--- src/rtl/popcount_pkg.sv ---
`default_nettype none
// ============================================================================
//  Module      : popcount_pkg
//  Description : Shared constants and state encoding for the streaming
//                popcount accumulator.
//  Revision    : 1.0  initial release
// ============================================================================
package popcount_pkg;

    // Default accumulator / result width
    localparam int ACC_WIDTH_DEFAULT = 16;

    // Width of a single 64-bit word popcount (0..64 needs 7 bits)
    localparam int PC_WIDTH = 7;

    // Frame state machine encoding
    localparam int STATE_W = 2;
    typedef logic [STATE_W-1:0] state_t;

    localparam logic [1:0] ST_ACCUM = 2'b00;  // accepting words of a frame
    localparam logic [1:0] ST_DRAIN = 2'b01;  // last word still in stage 1
    localparam logic [1:0] ST_DONE  = 2'b10;  // result presented downstream

endpackage : popcount_pkg
`default_nettype wire

--- src/rtl/popcount_int64.sv ---
`default_nettype none
// ============================================================================
//  Module      : popcount_int64
//  Description : Purely combinational population count of a 64-bit word,
//                built as a balanced binary adder tree (2/3/4/5/6/7 bits).
//  Revision    : 1.0  initial release
// ============================================================================
module popcount_int64
    import popcount_pkg::*;
(
    input  logic [63:0]          A,
    output logic [PC_WIDTH-1:0]  Y
);

    // Each level halves the number of partial counts and widens them by 1.
    logic [1:0] w_l1 [32];
    logic [2:0] w_l2 [16];
    logic [3:0] w_l3 [8];
    logic [4:0] w_l4 [4];
    logic [5:0] w_l5 [2];

    generate
        for (genvar i = 0; i < 32; i++) begin : g_l1
            assign w_l1[i] = {1'b0, A[2*i]} + {1'b0, A[2*i+1]};
        end
        for (genvar i = 0; i < 16; i++) begin : g_l2
            assign w_l2[i] = {1'b0, w_l1[2*i]} + {1'b0, w_l1[2*i+1]};
        end
        for (genvar i = 0; i < 8; i++) begin : g_l3
            assign w_l3[i] = {1'b0, w_l2[2*i]} + {1'b0, w_l2[2*i+1]};
        end
        for (genvar i = 0; i < 4; i++) begin : g_l4
            assign w_l4[i] = {1'b0, w_l3[2*i]} + {1'b0, w_l3[2*i+1]};
        end
        for (genvar i = 0; i < 2; i++) begin : g_l5
            assign w_l5[i] = {1'b0, w_l4[2*i]} + {1'b0, w_l4[2*i+1]};
        end
    endgenerate

    assign Y = {1'b0, w_l5[0]} + {1'b0, w_l5[1]};

endmodule : popcount_int64
`default_nettype wire

--- src/rtl/popcount_stream_accum.sv ---
`default_nettype none
// ============================================================================
//  Module      : popcount_stream_accum
//  Description : Counts set bits over a framed stream of 64-bit words.
//                Stage 1 registers each accepted word's popcount; stage 2
//                accumulates with saturation. The frame total is held on the
//                output handshake until taken, back-pressuring the input.
//  Revision    : 1.0  initial release
// ============================================================================
module popcount_stream_accum
    import popcount_pkg::*;
#(
    parameter int WIDTH     = 64,                 // only 64 is supported
    parameter int ACC_WIDTH = ACC_WIDTH_DEFAULT
) (
    input  logic                 clk,
    input  logic                 rst,
    input  logic                 in_valid,
    output logic                 in_ready,
    input  logic [WIDTH-1:0]     in_data,
    input  logic                 in_last,
    output logic                 out_valid,
    input  logic                 out_ready,
    output logic [ACC_WIDTH-1:0] out_sum,
    output logic                 out_sat
);

    localparam logic [ACC_WIDTH-1:0] c_ACC_MAX = {ACC_WIDTH{1'b1}};

    state_t                r_state;
    logic                  r_s1_valid;
    logic [PC_WIDTH-1:0]   r_s1_pc;
    logic [ACC_WIDTH-1:0]  r_acc;
    logic                  r_sat;

    logic                  w_accept;
    logic                  w_out_take;
    logic [PC_WIDTH-1:0]   w_pc;
    logic [ACC_WIDTH-1:0]  w_pc_ext;
    logic [ACC_WIDTH:0]    w_sum;

    // Word-level popcount, purely combinational
    popcount_int64 u_popcount (
        .A (in_data),
        .Y (w_pc)
    );

    assign in_ready   = (r_state == ST_ACCUM);
    assign out_valid  = (r_state == ST_DONE);
    assign out_sum    = r_acc;
    assign out_sat    = r_sat;

    assign w_accept   = in_valid && in_ready;
    assign w_out_take = out_valid && out_ready;

    // One extra carry bit detects overflow of the accumulator
    assign w_pc_ext = {{(ACC_WIDTH-PC_WIDTH){1'b0}}, r_s1_pc};
    assign w_sum    = {1'b0, r_acc} + {1'b0, w_pc_ext};

    // Frame state: ACCUM -> DRAIN on last word, DRAIN -> DONE, DONE -> ACCUM on take
    always_ff @(posedge clk) begin
        if (rst) begin
            r_state <= ST_ACCUM;
        end else begin
            case (r_state)
                ST_ACCUM: if (w_accept && in_last) r_state <= ST_DRAIN;
                ST_DRAIN: r_state <= ST_DONE;
                ST_DONE:  if (out_ready) r_state <= ST_ACCUM;
                default:  r_state <= ST_ACCUM;
            endcase
        end
    end

    // Stage 1: capture popcount of each accepted word; valid clears on idle cycles
    always_ff @(posedge clk) begin
        if (rst) begin
            r_s1_valid <= 1'b0;
            r_s1_pc    <= '0;
        end else begin
            r_s1_valid <= w_accept;
            if (w_accept) begin
                r_s1_pc <= w_pc;
            end
        end
    end

    // Stage 2: saturating accumulate with sticky overflow flag; cleared on result take
    always_ff @(posedge clk) begin
        if (rst) begin
            r_acc <= '0;
            r_sat <= 1'b0;
        end else if (w_out_take) begin
            r_acc <= '0;
            r_sat <= 1'b0;
        end else if (r_s1_valid) begin
            if (w_sum[ACC_WIDTH]) begin
                r_acc <= c_ACC_MAX;
                r_sat <= 1'b1;
            end else begin
                r_acc <= w_sum[ACC_WIDTH-1:0];
            end
        end
    end

endmodule : popcount_stream_accum
`default_nettype wire

--- config.mk ---
export PLATFORM = asap7
export DESIGN_NAME = popcount_stream_accum
export DESIGN_NICKNAME = d
export VERILOG_FILES = /design/src/rtl/popcount_pkg.sv /design/src/rtl/popcount_int64.sv /design/src/rtl/popcount_stream_accum.sv
export SDC_FILE = /design/constraint.sdc
export NUM_CORES = 1
export LEC_CHECK = 0
export ABC_AREA = 0
export CELL_PAD_IN_SITES_DETAIL_PLACEMENT = 1
export CELL_PAD_IN_SITES_GLOBAL_PLACEMENT = 2
export CORE_UTILIZATION = 39
export CORNER = WC
export CTS_CLUSTER_DIAMETER = 50
export DETAILED_ROUTE_END_ITERATION = 10
export DONT_BUFFER_PORTS = 1
export GPL_ROUTABILITY_DRIVEN = 0
export PLACE_DENSITY_LB_ADDON = 0.1
export SLEW_MARGIN = 20
export SYNTH_ARGS = -nofsm -noshare
export SYNTH_HDL_FRONTEND = slang
export SYNTH_SLANG_ARGS = --single-unit
--- constraint.sdc ---
# times in ps, capacitances in fF
create_clock -name clk -period 1499 [get_ports clk]
set_clock_uncertainty 5 [all_clocks]
set_input_delay 74.95 -clock clk [delete_from_list [all_inputs] [get_ports clk]]
set_output_delay 74.95 -clock clk [all_outputs]
set_load 2 [all_outputs]
==> impl_metrics.json, run 1 <==
{
  "syn_inst": 379,
  "fin_cells": 446,
  "diodes": 0,
  "crit_path_end": "r_s1_pc[6]$_SDFFE_PP0P_",
  "drc_errors": 0,
  "final.setup.tns_ps": 0,
  "worstPathRequired_ps": 1550,
  "arrival_ps": 1357,
  "wl_per_cell_um": 1.54,
  "async_flop_share_pct": 0,
  "yosys.cell_types.count": 28,
  "htree_levels": 1,
  "firstDrtPassIters": 3,
  "min_path_type": "input port to flop",
  "grt_pass1_wl_um": 1180,
  "post-route-period-util_pct": 87.1,
  "yosys.area.top_type_share_pct": 25.8,
  "cts-root-buf": "BUFx2",
  "finalHoldViolCount": 0,
  "synth_area_um2": 42.7,
  "crit_path_max_fanout": 5,
  "worstMarginPinSlew_ps": 184,
  "synthToLayoutAreaGrowth_pct": 3.21,
  "core.rowCount": 38,
  "reg2regPathDepth": 14,
  "r2r_end": "out_sum[10]$_SDFFE_PP0P_",
  "cp-end-kind": "flop",
  "yosysSeqAreaShare_pct": 18.4,
  "place_inst": 438,
  "synthMostInstantiatedCell": "INVx1",
  "ios": 88,
  "syn-num-nets": 502,
  "synthTopCellsByArea": "FAx1 (26%), DFFHQNx1 (18%), INVx1 (13%), XNOR2x2 (6.4%), OA21x2 (3.6%)",
  "synth.largest_area_cell": "FAx1",
  "final_area_um2": 44.1,
  "initial_utilization_pct": 39.9,
  "crit_type": "input port to flop",
  "reg2reg_setup_slack_ps": 743,
  "slew_headroom_pct": 42.6,
  "dieArea_um2": 155,
  "synth_commonest_cells": "INVx1 (129), FAx1 (54), DFFHQNx1 (27), XNOR2x2 (17), OA21x2 (15)",
  "grt_max_degree": 18,
  "yosysWarnings": 1,
  "synth_flop_cell": "DFFHQNx1",
  "run_status": "complete, no violations",
  "cts_num_sinks": 27,
  "clk_path_buf_depth": 2,
  "vias": 2556,
  "overflow": 0,
  "layout.nets": 494,
  "syn_avg_cell_area_um2": 0.113,
  "ant_nets": 0,
  "slew_viol_final": 0,
  "first_iter_violations": 35,
  "routed_via_density": 5.73,
  "core_um2": 107,
  "cap_violations": 0,
  "start_kind": "input port",
  "rsz0062_at_grt": "false",
  "gr-usage-all-layers_pct": 5.75,
  "ys_seq_elements": 27,
  "layout-drive-gt1-share_pct": 24.9,
  "max_freq_mhz": 766,
  "placed_area_um2": 43.5,
  "die_width_um": 12.5,
  "fin_crit_ps": 1306,
  "cts_buffers": 3,
  "grt_pass1_vias": 2850,
  "setup_violations": 0,
  "totalWireLength_um": 688,
  "clk_pin_slew_worst_paths_ps": 67,
  "tritoncts": "built",
  "port_buffers": 0,
  "r2r_start": "r_s1_pc[0]$_SDFFE_PP0P_",
  "place_hpwl_um": 634,
  "die_y_um": 12.5,
  "critPathLaunch": "in_data[7]",
  "clkLatencyLatePin_ps": 76
}
[sequential cells by signal, summed over array words and instances, names as in the netlist]
name,count
out_sat,1
out_sum,16
r_s1_pc,7
r_s1_valid,1
r_state,2
[layout by cell type, fill, tap and decap left out, drive strengths merged, types with 2 or more instances in the layout]
cell,count
AND2,14
OA21,15
OAI21,4
OA211,11
FA,54
OR3,12
BUF,8
XOR2,6
XNOR2,17
AND3,7
NOR2,11
MAJ,10
OA222,2
AO21,7
OR4,6
INV,129
NAND2,14
OR2,7
AOI21,4
DFFHQN,27
[per-layer routing]
| layer | GRT usage, % | routed length (um) | vias to the layer above |
|---|---|---|---|
| M4 | 2.46 | 57 | 49 |
| M7 | 0 | 0 | - |
| M5 | 1.54 | 40 | 0 |
| M2 | 12.9 | 267 | 1410 |
| M6 | 0 | 0 | 0 |
| M1 | - | - | 974 |
| M3 | 11.3 | 322 | 123 |
[repair_timing]
item,in CTS,in global routing
gates resized for setup,0,0
setup endpoints to repair,0,0
hold buffers,3,1
endpoints found under the hold margin,3,1
setup buffers,0,0
[critical path, stage by stage]
cell     delay [ps]
INVx1            16
FAx1             83
INVx1            26
FAx1             70
XNOR2x2          79
XNOR2x2          46
FAx1             35
INVx1            30
FAx1             99
INVx1            35
FAx1             59
INVx1            30
FAx1            127
INVx1            33
FAx1            158
OA211x2          78
AO21x1           38
OR2x2            44
MAJx2            43
OA222x2          49
OR3x1            53
AOI21x1          20
BUFx2            28
[metrics by stage]
step	util (%)	setup WS, ps	hold WS (ps)
CTS	41.2	177	1.46
finish	41.2	193	6.99
global route	41.2	115	2.21
detailed placement	40.7	108	62.1
floorplan	-	183	61.3
global placement	40.7	113	62.1
[kinds of logic (layout without fill, tap and decap cells)]
family | after synthesis | in the layout | share of synthesized area, %
DFF | 27 | 27 | 18.4
AOI/OAI and AO/OA | 45 | 45 | 11.7
adders and majority gates | 64 | 64 | 28.9
buffers and inverters | 146 | 137 | 16.6
and+or+nand+nor | 74 | 74 | 15.8
xor gates and xnor gates | 23 | 23 | 8.64
[area by class of cell]
type,count,area [um^2]
tap,76,2.22
clock buffer,4,0.292
fill,713,62.9
timing repair buffer,4,0.292
multi-input combinational,206,27.8
inverter,129,5.64
sequential,27,7.87
[worst min path at each step]
stage               startpoint                      end  slack (ps)  depth (start not counted)
floorplan                  rst  r_s1_pc[6]$_SDFFE_PP0P_          61                          1
global placement           rst  r_s1_pc[6]$_SDFFE_PP0P_          62                          1
detailed placement         rst  r_s1_pc[6]$_SDFFE_PP0P_          62                          1
CTS                        rst  r_state[1]$_SDFFE_PP0P_           1                          2
global route           in_last  r_state[0]$_SDFFE_PP0P_           2                          2
finish                 in_last  r_state[0]$_SDFFE_PP0P_           7                          2
Power of run 1 is not shown: default switching activity piles up to over one toggle a cycle in this logic, so the estimate is an artifact.
==> run 2, diff against run 1 <==
--- a/config.mk
+++ b/config.mk
@@ -8,6 +8,7 @@
 export ABC_AREA = 0
 export CELL_PAD_IN_SITES_DETAIL_PLACEMENT = 1
 export CELL_PAD_IN_SITES_GLOBAL_PLACEMENT = 2
+export CORE_MARGIN = 1.2
 export CORE_UTILIZATION = 39
 export CORNER = WC
 export CTS_CLUSTER_DIAMETER = 50
==> run 2 against run 1 <==
Against the previous run:
- final cell count unchanged
- clock-buffer cell count unchanged
- worst hold slack worse by 1.6 ps
- flip-flop and latch count unchanged
- fmax down 0.23%
- die area up 6.5%
- cell area up 0.30%
==> impl_metrics.json, run 2 (synthesized netlist as in run 1, its figures left out) <==
{
  "run_status": "complete, no violations",
  "worstPathRequired_ps": 1551,
  "totalWireLength_um": 718,
  "slew_headroom_pct": 43.0,
  "clk_path_buf_depth": 2,
  "grt_max_degree": 18,
  "hold_path_end": "r_state[0]$_SDFFE_PP0P_",
  "slew_viol_final": 0,
  "firstDrtPassIters": 3,
  "setup_violations": 0,
  "min-delay-start": "in_last",
  "cts_resized": 0,
  "routed_via_density": 5.70,
  "mostFrequentLayoutCells": "INVx1 (129), FAx1 (54), DFFHQNx1 (27), XNOR2x2 (17), OA21x2 (15)",
  "grt_pass1_wl_um": 1260,
  "layout.nets": 494,
  "dieArea_um2": 165,
  "clk_pin_slew_worst_paths_ps": 69,
  "final_area_um2": 44.2,
  "fin_cells": 446,
  "max_freq_mhz": 764,
  "diodes": 0,
  "start_kind": "input port",
  "synthToLayoutAreaGrowth_pct": 3.52,
  "placed_area_um2": 43.5,
  "largest_reg_flops": 16,
  "tritoncts": "built",
  "first_iter_violations": 71,
  "r2r_start": "r_s1_pc[0]$_SDFFE_PP0P_",
  "layout-drive-gt1-share_pct": 24.9,
  "min_path_type": "input port to flop",
  "cts-root-buf": "BUFx2",
  "ios": 88,
  "cts_buffers": 3,
  "worstMarginPinSlew_ps": 182,
  "cts_num_sinks": 27,
  "rsz0062_at_grt": "false",
  "postCtsSetupBuffers": 0,
  "place_hpwl_um": 666,
  "grt_pass1_vias": 2830,
  "core_um2": 107,
  "clkLatencyLatePin_ps": 77,
  "nFillCells": 712,
  "cp-end-kind": "flop",
  "overflow": 0,
  "port_buffers": 0,
  "fin_crit_ps": 1309,
  "post-route-period-util_pct": 87.3,
  "crit_type": "input port to flop",
  "die_y_um": 12.9,
  "place_inst": 438,
  "gr-usage-all-layers_pct": 5.60,
  "reg2regPathDepth": 14,
  "crit_path_max_fanout": 5,
  "finalHoldViolCount": 0,
  "initial_utilization_pct": 39.9,
  "final.setup.tns_ps": 0,
  "critPathLaunch": "in_data[7]",
  "cap_violations": 0,
  "htree_levels": 1,
  "r2r_end": "out_sum[10]$_SDFFE_PP0P_",
  "min_path_cells": 2,
  "core.rowCount": 38,
  "layout_commonest_cell": "INVx1",
  "arrival_ps": 1361,
  "reg2reg_setup_slack_ps": 743,
  "die_width_um": 12.9,
  "wl_per_cell_um": 1.61,
  "vias": 2542,
  "ant_nets": 0,
  "drc_errors": 0
}
## run 2: cell types whose count changed in the layout (fill, tap and decap cells not counted)
cell | previous run | this run
BUFx10 | 0 | 1
BUFx2 | 8 | 7
## run 2: worst max-delay path, stage by stage
cell     delay, ps
INVx1           16
FAx1            85
INVx1           27
FAx1           111
INVx1           34
FAx1            77
INVx1           35
FAx1            87
INVx1           32
FAx1            43
FAx1            40
INVx1           29
FAx1           124
INVx1           33
FAx1           158
OA211x2         78
AO21x1          38
OR2x2           44
MAJx2           44
OA222x2         49
OR3x1           53
AOI21x1         20
BUFx2           28
## run 2: layout make-up
class	count	area (um^2)	area share, %
multi-input cells	206	27.8	62.8
flip-flops and latches	27	7.87	17.8
inverters	129	5.64	12.8
well taps	76	2.22	5.01
clock buffers	4	0.423	0.956
repair buffers	4	0.292	0.660
## run 2: timing repair
action                                  in CTS  in global routing
endpoints found under the hold margin        3                  0
hold buffers                                 4                  0
endpoints found under the setup margin       0                  0
## run 2: worst max path at each step
| stage | to | slack (ps) | cells after the start |
|---|---|---|---|
| after floorplan | r_s1_pc[4]$_SDFFE_PP0P_ | 183 | 23 |
| after global placement | r_s1_pc[4]$_SDFFE_PP0P_ | 115 | 22 |
| after detailed placement | r_s1_pc[4]$_SDFFE_PP0P_ | 107 | 22 |
| after CTS | r_s1_pc[6]$_SDFFE_PP0P_ | 178 | 23 |
| after global routing | r_s1_pc[6]$_SDFFE_PP0P_ | 109 | 23 |
| final | r_s1_pc[6]$_SDFFE_PP0P_ | 190 | 23 |
## run 2: metrics by stage
stage	hold slack [ps]	util (%)	setup slack, ps
5_1_grt	0.278	41.3	109
2_1_floorplan	61.3	-	183
6_report	5.35	41.3	190
4_1_cts	2.50	41.3	178
3_5_place_dp	62.2	40.7	107
3_3_place_gp	62.1	40.7	115
## run 2: routing by layer
| layer | wire length, um | GRT usage (%) | vias to the layer above |
|---|---|---|---|
| M1 | - | - | 975 |
| M2 | 279 | 12.8 | 1397 |
| M3 | 324 | 10.3 | 116 |
| M4 | 53 | 2.12 | 54 |
| M5 | 60 | 2.31 | 0 |
| M6 | 0 | 0 | 0 |
| M7 | 0 | 0 | - |
Power of run 2 is left out for the same reason.
